$ cat src/rtl/game_pkg.sv
// Shared encodings, default parameter values and width helpers for the game-state sequencer.
package game_pkg;

    typedef enum logic [2:0] {
        ST_IDLE  = 3'd0,
        ST_PAUSE = 3'd1,
        ST_PLAY  = 3'd2,
        ST_CLEAR = 3'd3,
        ST_WIN   = 3'd4,
        ST_FAIL  = 3'd5
    } game_state_e;

    localparam int DEF_LEVELS         = 6;
    localparam int DEF_PHP_W          = 8;
    localparam int DEF_EHP_W          = 12;
    localparam int DEF_PLAYER_HP_INIT = 100;
    localparam int DEF_ENEMY_HP_BASE  = 1000;
    localparam int DEF_ENEMY_HP_STEP  = 500;
    localparam int DEF_TICK_DIV       = 416667;
    localparam int DEF_IFRAME_TICKS   = 60;

    // Level field width; a single-level game still gets a 1-bit field.
    function automatic int lvl_w(input int levels);
        return (levels > 1) ? $clog2(levels) : 1;
    endfunction

    // Width of a counter holding values 0..n-1.
    function automatic int cnt_w(input int n);
        return (n > 1) ? $clog2(n) : 1;
    endfunction

endpackage

$ cat src/rtl/game_state_ctrl_if.sv
// Button/hit inputs and state/HP outputs between the game logic (master) and the sequencer (slave).
interface game_state_ctrl_if
    import game_pkg::*;
#(
    parameter int PHP_W = DEF_PHP_W,
    parameter int EHP_W = DEF_EHP_W,
    parameter int LVL_W = lvl_w(DEF_LEVELS)
);
    logic             enter;
    logic             pause;
    logic             player_hit;
    logic [PHP_W-1:0] player_dmg;
    logic             enemy_hit;
    logic [EHP_W-1:0] enemy_dmg;
    logic [2:0]       state;
    logic [LVL_W-1:0] level;
    logic [PHP_W-1:0] player_hp;
    logic [EHP_W-1:0] enemy_hp;
    logic             tick;
    logic             level_start;
    logic             invuln;

    modport master (
        output enter, pause, player_hit, player_dmg, enemy_hit, enemy_dmg,
        input  state, level, player_hp, enemy_hp, tick, level_start, invuln
    );

    modport slave (
        input  enter, pause, player_hit, player_dmg, enemy_hit, enemy_dmg,
        output state, level, player_hp, enemy_hp, tick, level_start, invuln
    );
endinterface

$ cat src/rtl/game_state_ctrl_tick_gen.sv
// Game-tick divider: counts while run is high, emits a registered 1-cycle tick every TICK_DIV cycles.
module tick_gen
    import game_pkg::*;
#(
    parameter int TICK_DIV = DEF_TICK_DIV
) (
    input  logic clk,
    input  logic rst_n,
    input  logic run,
    input  logic clr,
    output logic tick
);
    localparam int               CNT_W = cnt_w(TICK_DIV);
    localparam logic [CNT_W-1:0] TC    = CNT_W'(TICK_DIV - 1);

    logic [CNT_W-1:0] r_cnt;
    logic             r_tick;

    always_ff @(posedge clk or negedge rst_n) begin
        if (!rst_n) begin
            r_cnt  <= '0;
            r_tick <= 1'b0;
        end else if (clr) begin
            r_cnt  <= '0;
            r_tick <= 1'b0;
        end else if (run) begin
            if (r_cnt == TC) begin
                r_cnt  <= '0;
                r_tick <= 1'b1;
            end else begin
                r_cnt  <= r_cnt + 1'b1;
                r_tick <= 1'b0;
            end
        end else begin
            r_tick <= 1'b0;
        end
    end

    assign tick = r_tick;

endmodule

$ cat src/rtl/game_state_ctrl.sv
// Game-state sequencer: state, level, player/enemy HP and game tick for the bullet-hell top level.
// Optional invulnerability frames after a player hit are built when GAME_IFRAME_EN is defined.
module game_state_ctrl
    import game_pkg::*;
#(
    parameter int LEVELS         = DEF_LEVELS,
    parameter int PHP_W          = DEF_PHP_W,
    parameter int EHP_W          = DEF_EHP_W,
    parameter int PLAYER_HP_INIT = DEF_PLAYER_HP_INIT,
    parameter int ENEMY_HP_BASE  = DEF_ENEMY_HP_BASE,
    parameter int ENEMY_HP_STEP  = DEF_ENEMY_HP_STEP,
    parameter int TICK_DIV       = DEF_TICK_DIV,
    parameter int IFRAME_TICKS   = DEF_IFRAME_TICKS
) (
    input  logic              clk,
    input  logic              rst_n,
    game_state_ctrl_if.slave  bus
);
    //  state | meaning
    //  IDLE  | waiting for enter, values of the last game held
    //  PAUSE | play frozen: tick counter, HP and iframes held
    //  PLAY  | level running, hits applied, ticks generated
    //  CLEAR | enemy defeated, enter starts the next level
    //  WIN   | last level cleared, enter returns to IDLE
    //  FAIL  | player HP exhausted, enter returns to IDLE

    localparam int LVL_W = lvl_w(LEVELS);
    localparam longint EHP_MAX = longint'(ENEMY_HP_BASE) + longint'(ENEMY_HP_STEP) * longint'(LEVELS - 1);

    if (EHP_MAX >= (longint'(1) << EHP_W) || longint'(PLAYER_HP_INIT) >= (longint'(1) << PHP_W)
        || TICK_DIV < 2 || IFRAME_TICKS < 0) begin : g_param_err
        $fatal(1, "game_state_ctrl: HP values do not fit their widths or TICK_DIV < 2");
    end

    localparam logic [PHP_W-1:0] P_INIT   = PHP_W'(PLAYER_HP_INIT);
    localparam logic [LVL_W-1:0] LVL_LAST = LVL_W'(LEVELS - 1);

    function automatic logic [EHP_W-1:0] f_enemy_hp(input logic [LVL_W-1:0] lvl);
        longint v;
        v = longint'(ENEMY_HP_BASE) + longint'(ENEMY_HP_STEP) * longint'(lvl);
        return v[EHP_W-1:0];
    endfunction

    game_state_e      r_state;
    logic [LVL_W-1:0] r_level;
    logic [PHP_W-1:0] r_php;
    logic [EHP_W-1:0] r_ehp;
    logic             r_lstart;
    logic             r_enter_q;
    logic             r_pause_q;

    logic             w_enter_rise;
    logic             w_pause_rise;
    logic             w_invuln;
    logic             w_p_apply;
    logic [PHP_W-1:0] w_p_new;
    logic [EHP_W-1:0] w_e_new;
    logic             w_in_play;
    logic             w_stay_play;
    logic             w_start;
    logic             w_tick;

    assign w_enter_rise = bus.enter & ~r_enter_q;
    assign w_pause_rise = bus.pause & ~r_pause_q;
    assign w_p_apply    = bus.player_hit & ~w_invuln;

    // Saturating subtraction: damage larger than the remaining HP floors at zero.
    assign w_p_new = !w_p_apply ? r_php :
                     (r_php > bus.player_dmg) ? r_php - bus.player_dmg : '0;
    assign w_e_new = !bus.enemy_hit ? r_ehp :
                     (r_ehp > bus.enemy_dmg) ? r_ehp - bus.enemy_dmg : '0;

    assign w_in_play   = (r_state == ST_PLAY);
    assign w_stay_play = w_in_play && !w_pause_rise && (w_p_new != '0) && (w_e_new != '0);
    assign w_start     = w_enter_rise && ((r_state == ST_IDLE) || (r_state == ST_CLEAR));

    // Run only on edges that keep the game in PLAY so tick never lands in another state.
    tick_gen #(.TICK_DIV(TICK_DIV)) u_tick_gen (
        .clk   (clk),
        .rst_n (rst_n),
        .run   (w_stay_play),
        .clr   (w_start),
        .tick  (w_tick)
    );

    always_ff @(posedge clk or negedge rst_n) begin
        if (!rst_n) begin
            r_state   <= ST_IDLE;
            r_level   <= '0;
            r_php     <= '0;
            r_ehp     <= '0;
            r_lstart  <= 1'b0;
            r_enter_q <= 1'b0;
            r_pause_q <= 1'b0;
        end else begin
            r_enter_q <= bus.enter;
            r_pause_q <= bus.pause;
            r_lstart  <= 1'b0;
            case (r_state)
                ST_IDLE: begin
                    if (w_enter_rise) begin
                        r_state  <= ST_PLAY;
                        r_level  <= '0;
                        r_php    <= P_INIT;
                        r_ehp    <= f_enemy_hp('0);
                        r_lstart <= 1'b1;
                    end
                end
                ST_PLAY: begin
                    if (w_pause_rise) begin
                        r_state <= ST_PAUSE;
                    end else begin
                        r_php <= w_p_new;
                        r_ehp <= w_e_new;
                        if (w_p_new == '0)
                            r_state <= ST_FAIL;
                        else if (w_e_new == '0)
                            r_state <= (r_level == LVL_LAST) ? ST_WIN : ST_CLEAR;
                    end
                end
                ST_PAUSE: begin
                    if (w_pause_rise)
                        r_state <= ST_PLAY;
                end
                ST_CLEAR: begin
                    if (w_enter_rise) begin
                        r_state  <= ST_PLAY;
                        r_level  <= r_level + 1'b1;
                        r_php    <= P_INIT;
                        r_ehp    <= f_enemy_hp(r_level + 1'b1);
                        r_lstart <= 1'b1;
                    end
                end
                ST_WIN, ST_FAIL: begin
                    if (w_enter_rise)
                        r_state <= ST_IDLE;
                end
                default: r_state <= ST_IDLE;
            endcase
        end
    end

`ifdef GAME_IFRAME_EN
    localparam int              IF_W    = cnt_w(IFRAME_TICKS + 1);
    localparam logic [IF_W-1:0] IF_LOAD = IF_W'(IFRAME_TICKS);

    logic            r_invuln;
    logic [IF_W-1:0] r_if_cnt;
    logic            w_keep;

    assign w_keep = (r_state == ST_PAUSE) || w_stay_play || (w_in_play && w_pause_rise);

    always_ff @(posedge clk or negedge rst_n) begin
        if (!rst_n) begin
            r_invuln <= 1'b0;
            r_if_cnt <= '0;
        end else if (w_start || !w_keep) begin
            r_invuln <= 1'b0;
            r_if_cnt <= '0;
        end else if (w_stay_play && w_p_apply) begin
            r_invuln <= 1'b1;
            r_if_cnt <= IF_LOAD;
        end else if (r_invuln && w_tick) begin
            if (r_if_cnt <= IF_W'(1)) begin
                r_invuln <= 1'b0;
                r_if_cnt <= '0;
            end else begin
                r_if_cnt <= r_if_cnt - 1'b1;
            end
        end
    end

    assign w_invuln = r_invuln;
`else
    assign w_invuln = 1'b0;
`endif

    assign bus.state       = r_state;
    assign bus.level       = r_level;
    assign bus.player_hp   = r_php;
    assign bus.enemy_hp    = r_ehp;
    assign bus.tick        = w_tick;
    assign bus.level_start = r_lstart;
    assign bus.invuln      = w_invuln;

endmodule

$ cat src/flat_wrapper.sv
// flat-port wrapper written by rule: the top's interface ports become plain ports
module game_state_ctrl_flat import game_pkg::*;
#(
    parameter int LEVELS         = DEF_LEVELS,
    parameter int PHP_W          = DEF_PHP_W,
    parameter int EHP_W          = DEF_EHP_W,
    parameter int PLAYER_HP_INIT = DEF_PLAYER_HP_INIT,
    parameter int ENEMY_HP_BASE  = DEF_ENEMY_HP_BASE,
    parameter int ENEMY_HP_STEP  = DEF_ENEMY_HP_STEP,
    parameter int TICK_DIV       = DEF_TICK_DIV,
    parameter int IFRAME_TICKS   = DEF_IFRAME_TICKS
)
  (clk, rst_n, bus_enter, bus_pause, bus_player_hit, bus_player_dmg, bus_enemy_hit, bus_enemy_dmg, bus_state, bus_level, bus_player_hp, bus_enemy_hp, bus_tick, bus_level_start, bus_invuln);
  game_state_ctrl_if #(.PHP_W(PHP_W), .EHP_W(EHP_W), .LVL_W(3)) bus_i ();
  input  logic clk;
  input  logic rst_n;
  input wire logic [$bits(bus_i.enter)-1:0] bus_enter;
  input wire logic [$bits(bus_i.pause)-1:0] bus_pause;
  input wire logic [$bits(bus_i.player_hit)-1:0] bus_player_hit;
  input wire logic [$bits(bus_i.player_dmg)-1:0] bus_player_dmg;
  input wire logic [$bits(bus_i.enemy_hit)-1:0] bus_enemy_hit;
  input wire logic [$bits(bus_i.enemy_dmg)-1:0] bus_enemy_dmg;
  output wire logic [$bits(bus_i.state)-1:0] bus_state;
  output wire logic [$bits(bus_i.level)-1:0] bus_level;
  output wire logic [$bits(bus_i.player_hp)-1:0] bus_player_hp;
  output wire logic [$bits(bus_i.enemy_hp)-1:0] bus_enemy_hp;
  output wire logic [$bits(bus_i.tick)-1:0] bus_tick;
  output wire logic [$bits(bus_i.level_start)-1:0] bus_level_start;
  output wire logic [$bits(bus_i.invuln)-1:0] bus_invuln;
  assign bus_i.enter = bus_enter;
  assign bus_i.pause = bus_pause;
  assign bus_i.player_hit = bus_player_hit;
  assign bus_i.player_dmg = bus_player_dmg;
  assign bus_i.enemy_hit = bus_enemy_hit;
  assign bus_i.enemy_dmg = bus_enemy_dmg;
  assign bus_state = bus_i.state;
  assign bus_level = bus_i.level;
  assign bus_player_hp = bus_i.player_hp;
  assign bus_enemy_hp = bus_i.enemy_hp;
  assign bus_tick = bus_i.tick;
  assign bus_level_start = bus_i.level_start;
  assign bus_invuln = bus_i.invuln;
  game_state_ctrl #(.LEVELS(LEVELS), .PHP_W(PHP_W), .EHP_W(EHP_W), .PLAYER_HP_INIT(PLAYER_HP_INIT), .ENEMY_HP_BASE(ENEMY_HP_BASE), .ENEMY_HP_STEP(ENEMY_HP_STEP), .TICK_DIV(TICK_DIV), .IFRAME_TICKS(IFRAME_TICKS)) u_core (.clk(clk), .rst_n(rst_n), .bus(bus_i));
endmodule
$ cat config.mk
export PLATFORM = ihp-sg13g2
export DESIGN_NAME = game_state_ctrl_flat
export DESIGN_NICKNAME = d
export VERILOG_FILES = /design/src/rtl/game_pkg.sv /design/src/rtl/game_state_ctrl_if.sv /design/src/rtl/game_state_ctrl_tick_gen.sv /design/src/rtl/game_state_ctrl.sv /design/src/flat_wrapper.sv
export SDC_FILE = /design/constraint.sdc
export NUM_CORES = 1
export LEC_CHECK = 0
export BUFFER_PORTS_ARGS = -buffer_cell sg13g2_buf_4
export CAP_MARGIN = 10
export CORE_MARGIN = 22
export CORE_UTILIZATION = 52
export CTS_CLUSTER_DIAMETER = 40
export CTS_CLUSTER_SIZE = 6
export DETAILED_ROUTE_END_ITERATION = 6
export PLACE_DENSITY_LB_ADDON = 0.3
export SYNTH_ARGS = -nofsm -noshare
export SYNTH_HDL_FRONTEND = slang
export SYNTH_HIERARCHICAL = 1
export SYNTH_SLANG_ARGS = --single-unit
$ cat constraint.sdc
create_clock -name clk -period 3.5 [get_ports clk]
set_clock_uncertainty 0.2 [all_clocks]
set_input_delay 0.35 -clock clk [delete_from_list [all_inputs] [get_ports clk]]
set_output_delay 0.35 -clock clk [all_outputs]
set_load 0.1 [all_outputs]
======== Yosys cells after proc, flatten, opt, wreduce, memory -nomap -nowiden ========
Index checks and enable logic that the tools add are counted.
word-level totals
  register bits ........................... 49
  bits of input ports ..................... 26
  output and inout bits ................... 29
operators by class
  $add $sub $neg .......................... 5
  multipliers ............................. 1
  magnitude comparators ................... 2
  equal/unequal tests ..................... 14
  muxes and demuxes ....................... 29
  bitwise operators ....................... 4
  reductions and logical operators ........ 21
operator list
  operator                  count
  $mux W12                  5
  $mux W19                  3
  $pmux W12 S3              1
  $mux W8                   4
  $mux W3                   8
  $add A19 B1 Y19 const B   1
  $eq A19 B19 Y1 const B    1
  $pmux W8 S2               1
  $add A11 B12 Y12 const A  1
  $gt A12 B12 Y1            1
  $logic_not A12 Y1         1
  $pmux W3 S4               1
  $reduce_bool A12 Y1       1
  $sub A12 B12 Y12          1
  $mul A7 B3 Y10 const A    1
  $ne A2 B1 Y1 const B      5
  $eq A3 B3 Y1 const B      3
  $gt A8 B8 Y1              1
  $logic_not A8 Y1          1
  $reduce_and A4 Y1         2
  $reduce_bool A8 Y1        1
  $sub A8 B8 Y8             1
  $eq A3 B2 Y1 const B      2
  $pmux W3 S2               1
  other kinds (15)          28

======== Longest topological paths before layout ========
Gate-level depths: netlist (run 1).
  depth after elaboration ................. 8
  gate-level depth with buffers ........... 17
  gate-level depth less buffers ........... 14

======== Hierarchy ========
Netlist (run 1), hierarchy kept.
modules (own cells, without submodules)
  module           times used  cells an instance  area each (µm²)  seq. area each (µm²)
  game_state_ctrl  1           444                5,417.2          1,420.7
  tick_gen         1           124                1,988.5          979.8

======== Worst setup path before layout (run 1) ========
Ideal clock, no wire load.
  path kind ............................... register to register
  start ................................... register u_core.r_ehp[1], in the netlist u_core/bus.enemy_hp[1]
  end ..................................... register u_core.u_tick_gen.r_cnt[9]
  setup time .............................. 121 ps
  arrival time ............................ 2,711 ps
  required time ........................... 3,179 ps
  slack ................................... 468 ps
  cell stages (with the launch flop) ...... 16
  buffers on the path ..................... 1
  period minus slack after synthesis ...... 3,032 ps
  cells stage by stage .................... dfrbpq_1 -> buf_8 -> inv_1 -> a221oi_1 -> nor4_2 -> o21ai_1 -> nand4_1 -> a21oi_1 -> mux2_1 -> and4_2 -> a21oi_1 -> nor2_1 -> nor4_1 -> nand3_1 -> xor2_1 -> nor2_1
on the way
  word-level cells in the longest chain between the ends .. 6
  elaborated cells on any way between the ends .. 7
  those cells by class .................... add/sub (1); order compare (1); mux (2); reduce/logical (3)
ends and longest elaborated chain
  element                                             RTL line                        source
  start, declared                                     game_state_ctrl.sv:47           logic [EHP_W-1:0] r_ehp;
  start signal, assigned                              game_state_ctrl.sv:105          r_ehp <= f_enemy_hp('0);
  start signal, assigned                              game_state_ctrl.sv:114          r_ehp <= w_e_new;
  start signal, assigned                              game_state_ctrl.sv:130          r_ehp <= f_enemy_hp(r_level + 1'b1);
  $sub A12 B12 Y12 or $gt A12 B12 Y1 (tied branches)  game_state_ctrl.sv:71           (r_ehp > bus.enemy_dmg) ? r_ehp - bus.enemy_dmg : '0;
  $mux W12                                            game_state_ctrl.sv:71
  $mux W12 *                                          game_state_ctrl.sv:70           assign w_e_new = !bus.enemy_hit ? r_ehp :
  $reduce_bool A12 Y1 *                               game_state_ctrl.sv:74           assign w_stay_play = w_in_play && !w_pause_rise && (w_p_new != '0) && (w_e_new != '0);
  $logic_and A1 B1 Y1 *                               game_state_ctrl.sv:74
  named net u_core.w_stay_play                        game_state_ctrl.sv:59           logic w_stay_play;
  $reduce_bool A2 Y1 (no source line) *               --
  end signal, assigned                                game_state_ctrl_tick_gen.sv:31  r_cnt <= r_cnt + 1'b1;
  end, declared                                       game_state_ctrl_tick_gen.sv:16  logic [CNT_W-1:0] r_cnt;
Mark *: on every way through the listed nets, which the timed path passes. The rest lies on a longest branch.
A chain may end at the register's enable or synchronous reset.

======== Worst setup path after layout (run 1) ========
  start ................................... register u_core.r_ehp[4], in the netlist u_core/bus.enemy_hp[4]
  end ..................................... register u_core.u_tick_gen.r_cnt[18]
Same word-level chain as after synthesis.

==> metrics, run 1 <==
final hold vios 0; final core occ 59.35%; clock transition at the registers of the reported paths ~0.050 ns; Min-Delay Endpoint u_core/bus.player_hp[5]; Final TNS setup 0 ns; H-tree Lvls 3; fin crit period ~3.2 ns; Pins Over Slew Limit 0; Iteration-0 DRC Markers a little under 300; Metal2 WL about 8500 um; RR Startpoint u_core/bus.enemy_hp[4]; commonest non-fill, non-tap cell in the layout buf_4; status completed; Tightest Pin Transition 0.3862 ns; clock group share of total power about 8.0%; Hold WS between 0.08 and 0.09 ns; # rows 31; Synthesis Warnings 5; CTS sink cnt 49; starting density of the core a little over half; CP cell instances nand2b_1, a221oi_1, nor3_1, nor4_1, or4_1, buf_1, nand2_1, a21o_1, and4_2, a21oi_1, and4_1, nand2_1, o21ai_1, nor2_1; max-capacitance violation count 0; Placed Cells incl. Taps roughly 600; synth unique cells 33; synth top area cells dfrbpq_1, o21ai_1, nor2_1, nand2_1, xor2_1; WL/cell 25.55 um; Tcrit/Tclk final between 90% and 100%; max-slew headroom at the worst pin approximately 85%; # setup viols final 0; Register-to-Register Path Depth 14; sequential power share approximately two fifths; top cell type's share of synthesized area between 30% and 40%; CTS Buf Count 9; vias in the first global route 4136; critical path class reg2reg; CP max stage delay between 0.3 and 0.4 ns; DRC Markers 0; Max Clk Rate approximately 0.31 GHz; RSZ-0062 raised after global routing false; R2R Path End u_core/u_tick_gen/r_cnt[18]; Metal4 Wirelength 917 um; initial antenna violation count 0; CTS tree built; PD cells between 300 and 400 nW/um^2; area grow syn2layout 11.78%; Final nets 653; main flop type after synthesis dfrbpq_1; largest net degree at the start of global routing 9; Ports 55; Core Area ~14000 sq um; Antenna Nets Post-Route 0; sequential share of the synthesized area about 32%; WL Metal3 6730 um; hold depth 2; clock buffer depth 2; total track usage roughly 8.3%; Worst Hold Class in2reg; placer congestion estimate between 0.5 and 0.6; slowest CP cell o21ai_1; Antenna diodes 0; gr ovfl total 0; Chip Height between 150 and 200 um; switching part of the total power 45.81%; commonest non-fill, non-tap cells in the layout buf_4, nor2_1, nand2_1; via count about 4.4k; max-fanout violation count 0; Mapped Cells approximately 570; syn avg cell area about 13 sq um; Worst setup SP type flop; Pleak a little under 0.4 uW; dpl hpwl 12890 um; clk root buf buf_4; # Taps 0; clock latency at the later pin of the worst-skew pair 0.24 ns; drt pass-1 iters 5; Final Non-Filler Cells between 600 and 700; chip width 163.3 um; hold path startpoint bus_player_hit; area leader, netlist dfrbpq_1; Worst Path Max Fanout 8; final wirelength between 15000 and 20000 um; synthesis-stage register bit count 49; Comb pwr share a little over half; most used cell along the critical path nand2_1; CP endpoint kind flop; Net Switching 1308 uW; Resized cells post-CTS 0; maximum VDD drop about 5.6 mV; internal power around 1500 uW; Syn Nets between 500 and 600; IO buf count 53; FF-to-FF setup slack 0.28 ns; die area 26680 sq um; post-DR vias/cell ~7; share of layout cells above drive strength 1 11.08%; Netlist Area Pre-Place about 7400 sq um; wire length of the first global-routing pass roughly 26000 um; Worst EP arrival 3.13 ns; Worst EP required ~3.4 ns
worst max-delay path, delay by kind of cell, from the launching register on:
| kind | cells | cell delay [ns] |
|---|---|---|
| and+or+nand+nor | 9 | 1.49 |
| AOI/OAI and AO/OA | 4 | 1.03 |
| DFF | 1 | 0.25 |
| buffers and inverters | 1 | 0.12 |
power by group through the flow:
stage          clock [uW]  combinational, uW  sequential [uW]
3_5_place_dp            0               1520             1100
3_3_place_gp            0               1490             1100
2_1_floorplan           0                820             1410
6_report              229               1530             1090
5_1_grt               259               1650             1110
4_1_cts               237               1530             1090
worst max path at each step:
stage                                              to  cells after the start                    from
final                     u_core/u_tick_gen/r_cnt[18]                     14  u_core/bus.enemy_hp[4]
after global routing       u_core/u_tick_gen/r_cnt[1]                     14  u_core/bus.enemy_hp[4]
after CTS                  u_core/u_tick_gen/r_cnt[1]                     14  u_core/bus.enemy_hp[4]
after detailed placement   u_core/u_tick_gen/r_cnt[1]                     15        bus_enemy_dmg[4]
after global placement     u_core/u_tick_gen/r_cnt[9]                     16        bus_enemy_dmg[4]
after floorplan            u_core/u_tick_gen/r_cnt[9]                     15  u_core/bus.enemy_hp[1]
cells by family after synthesis:
| family | count (synthesis) | synth area share, % |
|---|---|---|
| AO/OA/AOI/OAI | 127 | 17.73 |
| multiplexers | 2 | 0.4900 |
| AND/OR/NAND/NOR | 278 | 34.47 |
| buffers and inverters | 70 | 6.762 |
| other | 1 | 0.09800 |
| XOR/XNOR | 41 | 8.036 |
| flip-flops | 49 | 32.41 |
through the flow:
stage / instance area, sq um / setup WS [ns] / total power [uW]
6_report: 8279 / 0.2792 / 2856
5_1_grt: 8279 / 0.02309 / 3023
4_1_cts: 8256 / 0.2793 / 2855
3_5_place_dp: 8054 / 0.1404 / 2619
3_3_place_gp: 8054 / 0.2651 / 2588
2_1_floorplan: 7406 / 0.4677 / 2234
synth_stat cells (all sizes together), types with 16 or more instances:
master,number
a21oi,32
a22oi,17
buf,39
dfrbpq,49
inv,31
nand2,50
nand2b,23
nand3,24
nand4,21
nor2,56
nor2b,31
nor3,16
nor4,18
o21ai,49
xnor2,17
xor2,24
per-layer routing:
layer	vias up	track usage, %	part of all wire (%)
Metal5	-	0	0
Metal4	0	0.1899	5.7
Metal3	198	11.86	42
Metal2	2001	22.48	53
Metal1	2152	-	-
registers in the layout (all words and copies together), names as in the netlist:
register,count
u_core/bus.enemy_hp,12
u_core/bus.level,3
u_core/bus.level_start,1
u_core/bus.player_hp,8
u_core/bus.state,3
u_core/r_enter_q,1
u_core/r_pause_q,1
u_core/u_tick_gen/r_cnt,19
u_core/u_tick_gen/tick,1
area by class of cell:
type | instances | area [sq um]
Multi-Input combinational cell | 448 | 4498
Timing Repair Buffer | 87 | 1036
Sequential cell | 49 | 2400
Inverter | 31 | 168.7
Clock inverter | 7 | 38.10
Fill cell | 785 | 5670
Tie cell | 1 | 7.258
Clock buffer | 9 | 130.6
repair_timing:
item,in CTS,in global routing
setup endpoints to repair,0,8
hold buffers,2,0
setup buffers,0,3
endpoints found under the hold margin,2,0
No activity file was read; power rests on OpenSTA's default activity.
==> run 2: changes to the inputs <==
- PLACE_DENSITY: not set -> 0.72
- PLACE_DENSITY_LB_ADDON: 0.3 -> not set
- SYNTH_HIERARCHICAL: 1 -> not set
==> run 2 against run 1 <==
  * Worst hold slack improved by 0.038 ns
  * Routed wire length rose by 3.0%
  * Maximum frequency rose by 6.7%
  * First-iteration DRC count fell by 20%
  * Synthesized area rose by 5.6%
  * Count of clock-buffer cells in the layout did not move
  * Non-clock buffer count rose by 2
  * Global-route usage fell by 0.12 points
  * Via count rose by 3.4%
  * Critical path type unchanged
  * Largest power group unchanged
==> metrics, run 2 <==
synth top area cells dfrbpq_1, o21ai_1, nand2_1, a21oi_1, a221oi_1; Worst EP required 3.42 ns (about the same); hold buffers post-CTS 2 (unchanged); via count 4501 (+3.4%); WL/cell 24.65 um (-3.5%); # setup viols final 0 (unchanged); # Taps 0 (unchanged); switching part of the total power 46.58% (+0.77 points); Resized cells post-CTS 0 (unchanged); DRC Markers 0 (unchanged); Final TNS setup 0 ns (unchanged); sequential power share 36.4% (-1.9 points); Worst setup SP type flop; placer congestion estimate 0.5033 (-4.6%); share of layout cells above drive strength 1 9.778% (-1.3 points); Top reg by flops u_core.u_tick_gen.r_cnt; IO buf count 53 (unchanged); setup repair bufs after CTS 0 (unchanged); synth unique cells 33 (unchanged); die area 27780 sq um (+4.1%); chip width 166.7 um (+2.0%); post-DR vias/cell 6.668 (-3.1%); cell family with most CP delay simple AND/OR/NAND/NOR gates; Final nets 696 (+6.6%); Worst Path Buf+Inv 2 (+1); CP endpoint kind flop; Iteration-0 DRC Markers 232 (-20%); CP cell instances nor2b_1, nor2_1, nand3_1, nor4_1, buf_1, o21ai_1, xnor2_1, nand4_1, a221oi_1, a221oi_1, buf_1, nand3_1, mux2_1; internal power 1602 uW (+3.6%); max-fanout violation count 0 (unchanged); wire length of the first global-routing pass 27480 um (+6.1%); status completed; maximum VDD drop 5.208 mV (-7.1%); Max Clk Rate 0.3313 GHz (+6.7%); syn avg cell area 12.78 sq um (-2.0%); Worst Hold Class reg2reg; CTS tree built; commonest non-fill, non-tap cells in the layout nand2_1, buf_4, inv_1, o21ai_1; starting density of the core 52.84% (-0.25 points); Tcrit/Tclk final 86.25% (-5.8 points); CTS Buf Count 9 (unchanged); Antenna Nets Post-Route 0 (unchanged); clock group share of total power 7.7% (-0.3 points); fin crit period 3.019 ns (-0.2021 ns); H-tree Lvls 3 (unchanged); area leader, netlist dfrbpq_1; initial antenna violation count 0 (unchanged); CP max stage delay 0.41 ns (+0.08 ns); max-capacitance violation count 0 (unchanged); largest net degree at the start of global routing 9 (unchanged); Comb pwr share 55.9% (+2.2 points); Syn Nets 638 (+7.4%); pre-CTS WS 0.3663 ns (+0.2259 ns); Core Area 14810 sq um (+6.1%); Synthesis Warnings 1 (-4); final hold vios 0 (unchanged); Worst EP arrival 2.94 ns (-0.19 ns); CTS sink cnt 49 (unchanged); max-slew headroom at the worst pin 80.30% (-4.3 points); Mapped Cells 612 (+7.7%); sequential share of the synthesized area 30.68% (-1.7 points); Chip Height 166.7 um (+2.0%); clock buffer depth 2 (unchanged); clock transition at the registers of the reported paths 0.05 ns (about the same); Ports 55 (unchanged); # rows 32 (+3.2%); gr ovfl total 0 (unchanged); Worst Path Max Fanout 8 (unchanged); Synth top cells by count nand2_1, o21ai_1, a21oi_1, dfrbpq_1, nor2_1; clock latency at the later pin of the worst-skew pair 0.24 ns (about the same); synthesis-stage register bit count 49 (unchanged); Pleak 0.4241 uW (+8.8%); Pins Over Slew Limit 0 (unchanged); critical path class reg2reg; final wirelength 16640 um (+3.0%); top cell type's share of synthesized area 30.68% (-1.7 points); Antenna diodes 0 (unchanged); commonest non-fill, non-tap cell in the layout nand2_1; vias in the first global route 4426 (+7.0%); total track usage 8.188% (-0.12 points); Netlist Area Pre-Place 7824 sq um (+5.6%); area grow syn2layout 10.11%; PD cells 348.2 nW/um^2 (+0.95%); final worst slack 0.4813 ns (+0.2021 ns); most common cell in the netlist nand2_1; slowest CP cell nor4_1; Largest register FFs 19 (unchanged); Tightest Pin Transition 0.4939 ns (+0.1077 ns); Net Switching 1397 uW (+6.8%); dpl hpwl 13370 um (+3.7%); main flop type after synthesis dfrbpq_1; drt pass-1 iters 4 (-1); Fillers 850 (+8.3%); RSZ-0062 raised after global routing false; clk root buf buf_4
==> run 2: cell type report <==
class                   instances  area [sq um]  area share, %
inverters                      46         250.4          2.906
multi-input cells             474          4739          55.01
repair buffers                 89          1049          12.17
flip-flops and latches         49          2400          27.86
clock buffers                   9         130.6          1.516
tie cells                       1         7.258        0.08425
clock inverters                 7         38.10         0.4423
==> run 2: worst paths after layout <==
path | from | to | slack, ns | cells past startpoint
max in group asynchronous | rst_n | u_core.u_tick_gen.r_cnt[6] | 2.24 | 4
worst min-delay path | u_core.u_tick_gen.r_cnt[17] | u_core.u_tick_gen.r_cnt[18] | 0.12 | 2
worst min register to register | u_core.u_tick_gen.r_cnt[17] | u_core.u_tick_gen.r_cnt[18] | 0.12 | 2
worst max-delay path | u_core.bus.enemy_hp[5] | u_core.u_tick_gen.r_cnt[10] | 0.48 | 13
worst max register to register | u_core.bus.enemy_hp[5] | u_core.u_tick_gen.r_cnt[10] | 0.48 | 13
min in group asynchronous | rst_n | u_core.bus.enemy_hp[3] | 0.14 | 1
==> run 2: per-stage QoR <==
stage                     hold WS [ns]  instance area [sq um]  cells  power (uW)  util (%)
after floorplan                0.07887                   7824    612        2383         -
after global placement         0.09751                   8413    657        2733     56.83
after detailed placement        0.1133                   8413    657        2766     56.83
after CTS                       0.1281                   8615    675        3000     58.19
after global routing            0.1233                   8615    675        3179     58.19
final                           0.1222                   8615    675        3000     58.19
==> run 2: logic make-up (layout without fill, tap and decap cells) <==
group                     Yosys count  in the layout  share of synthesized area [%]
buffers and inverters              88            151                          8.651
xor gates and xnor gates           28             28                          5.195
muxes                               9              9                          2.087
AOI/OAI and AO/OA                 165            165                          22.42
and+or+nand+nor                   272            272                          30.87
DFF                                49             49                          30.68
other                               1              1                        0.09277
==> run 2: worst min-delay path, cell delays in order (launching register included) <==
cell and delay, ns:
dfrbpq_1 0.19, nand4_1 0.04, a21oi_1 0.06
==> run 2: metal layers <==
layer	routed length (um)	part of all wire [%]	track usage (%)	vias up
Metal2	8895	53	21.83	2090
Metal3	7169	43	12.06	122
Metal5	11	0.066	0	-
Metal1	-	-	-	2287
Metal4	564	3.4	0.03234	2
==> run 2: power groups by stage <==
stage / registers, uW / clock network, uW / logic, uW
2_1_floorplan: 1450 / 0 / 937
3_3_place_gp: 1100 / 0 / 1640
3_5_place_dp: 1100 / 0 / 1660
4_1_cts: 1090 / 238 / 1670
5_1_grt: 1110 / 259 / 1810
6_report: 1090 / 232 / 1680
==> run 3: changes to the inputs <==
- clock period: 3.5 -> 3.1 ns (I/O delays scaled with it)
==> run 3 against run 2 <==
  * Critical path depth stayed put
  * Sequential power is 14% higher
  * Total power is 13% higher
  * Combinational power is 12% higher
  * Setup slack worse by 0.18 ns
  * Highest routed layer is now Metal4
  * Routed wire length is 0.91% lower
  * Maximum frequency is 7.8% higher
  * Sequential cell count stayed put
==> metrics, run 3 (same netlist as run 2, synthesis figures left out) <==
Final Non-Filler Cells 676 (+0.15%); maximum VDD drop 12.64 mV (+140%); setup repair bufs after CTS 0 (unchanged); dpl hpwl 13260 um (-0.86%); Worst Path Max Fanout 8 (unchanged); # Taps 0 (unchanged); max-capacitance violation count 0 (unchanged); clock latency at the later pin of the worst-skew pair 0.24 ns (about the same); # rows 32 (unchanged); PD cells 392.4 nW/um^2 (+13%); Worst setup SP type flop; CTS Buf Count 9 (unchanged); critical path class reg2reg; CP endpoint kind flop; IO buf count 53 (unchanged); status completed; drt pass-1 iters 4 (unchanged); total track usage 8.041% (-0.15 points); Tcrit/Tclk final 90.36% (+4.1 points); gr ovfl total 0 (unchanged); max-slew headroom at the worst pin 84.18% (+3.9 points); CTS tree built; final core occ 58.24% (about the same); final wirelength 16490 um (-0.91%); Antenna Nets Post-Route 0 (unchanged); final worst slack 0.2988 ns (-0.1825 ns); Resized cells post-CTS 0 (unchanged); via count 4529 (+0.62%); commonest non-fill, non-tap cells in the layout nand2_1, buf_4, inv_1, o21ai_1; max-fanout violation count 0 (unchanged); fin crit period 2.801 ns (-0.2175 ns); clk root buf buf_4; RSZ-0062 raised after global routing false; H-tree Lvls 3 (unchanged); hold buffers post-CTS 2 (unchanged); wire length of the first global-routing pass 26970 um (-1.9%); placer congestion estimate 0.5032 (about the same); Pleak 0.4234 uW (-0.16%); WL/cell 24.39 um (-1.1%); Worst EP required 3.01 ns (-0.41 ns); share of layout cells above drive strength 1 9.763% (-0.014 points); Ports 55 (unchanged); initial antenna violation count 0 (unchanged); Iteration-0 DRC Markers 255 (+9.9%); Pins Over Slew Limit 0 (unchanged); CTS sink cnt 49 (unchanged); die area 27780 sq um (unchanged); vias in the first global route 4354 (-1.6%); Largest register FFs 19 (unchanged); Tightest Pin Transition 0.3967 ns (-0.09722 ns); Worst EP arrival 2.71 ns (-0.23 ns); Core Area 14810 sq um (unchanged); largest net degree at the start of global routing 9 (unchanged); # setup viols final 0 (unchanged); Fillers 868 (+2.1%); area grow syn2layout 10.20% (about the same); clock transition at the registers of the reported paths 0.05 ns (about the same); Worst Hold Class in2async; pre-CTS WS 0.1905 ns (-0.1758 ns); Final nets 697 (+0.14%); chip width 166.7 um (unchanged); final hold vios 0 (unchanged); starting density of the core 52.84% (unchanged); DRC Markers 0 (unchanged); clock buffer depth 2 (unchanged); Antenna diodes 0 (unchanged); Placed Cells incl. Taps 658 (+0.15%); Top reg by flops u_core.u_tick_gen.r_cnt; Final TNS setup 0 ns (unchanged); post-DR vias/cell 6.700 (+0.47%); Max Clk Rate 0.3570 GHz (+7.8%); Chip Height 166.7 um (unchanged); commonest non-fill, non-tap cell in the layout nand2_1
[run 3: cell types whose count changed in the layout (fill, tap and decap cells not counted), sizes merged]
cell and delta:
buf +1
[run 3: through the flow]
| stage | hold slack (ns) | instance area (sq um) | power [uW] |
|---|---|---|---|
| floorplan | 0.07887 | 7824 | 2690 |
| global placement | 0.09701 | 8421 | 3087 |
| detailed placement | 0.09427 | 8421 | 3119 |
| CTS | 0.09577 | 8622 | 3384 |
| global route | 0.07657 | 8622 | 3588 |
| finish | 0.09686 | 8622 | 3383 |
[run 3: final timing paths]
kind / end / cells after the start / startpoint / slack [ns]
max: u_core.u_tick_gen.r_cnt[11] / 13 / u_core.bus.enemy_hp[0] / 0.30
min: u_core.bus.level[1] / 1 / rst_n / 0.1
max reg2reg: u_core.u_tick_gen.r_cnt[11] / 13 / u_core.bus.enemy_hp[0] / 0.30
min reg2reg: u_core.bus.enemy_hp[3] / 2 / u_core.bus.enemy_hp[3] / 0.11
max in group asynchronous: u_core.u_tick_gen.tick / 3 / rst_n / 2.08
min in group clk: u_core.bus.enemy_hp[3] / 2 / u_core.bus.enemy_hp[3] / 0.11
[run 3: cell type report]
class / instances / area, sq um / share of cell area [%]
sequential: 49 / 2400 / 27.84
tie: 1 / 7.258 / 0.08418
clock buffer: 9 / 130.6 / 1.515
clock inverter: 7 / 38.10 / 0.4419
inverter: 46 / 250.4 / 2.904
timing repair buffer: 90 / 1056 / 12.25
multi-input combinational: 474 / 4739 / 54.97
[run 3: critical path: stages, from the launching register on]
cell	delay, ns
dfrbpq_1	0.26
nor2b_2	0.07
o21ai_1	0.21
a21oi_2	0.12
o21ai_1	0.23
nand4_1	0.25
a21o_1	0.22
o21ai_1	0.14
a221oi_1	0.18
a221oi_1	0.21
buf_1	0.21
buf_1	0.17
nand3b_1	0.13
a21oi_1	0.09
[run 3: metal layers]
layer,wire length (um),track usage (%),share of wire (%),vias up
Metal5,0,0,0,-
Metal4,742,0,4.5,0
Metal3,7037,11.98,43,140
Metal2,8708,21.29,53,2106
Metal1,-,-,-,2283
[run 3: power breakdown]
part	total, uW	internal (uW)	switching, uW
combinational	1880	617	1270
clock	262	114	148
sequential	1240	1080	157
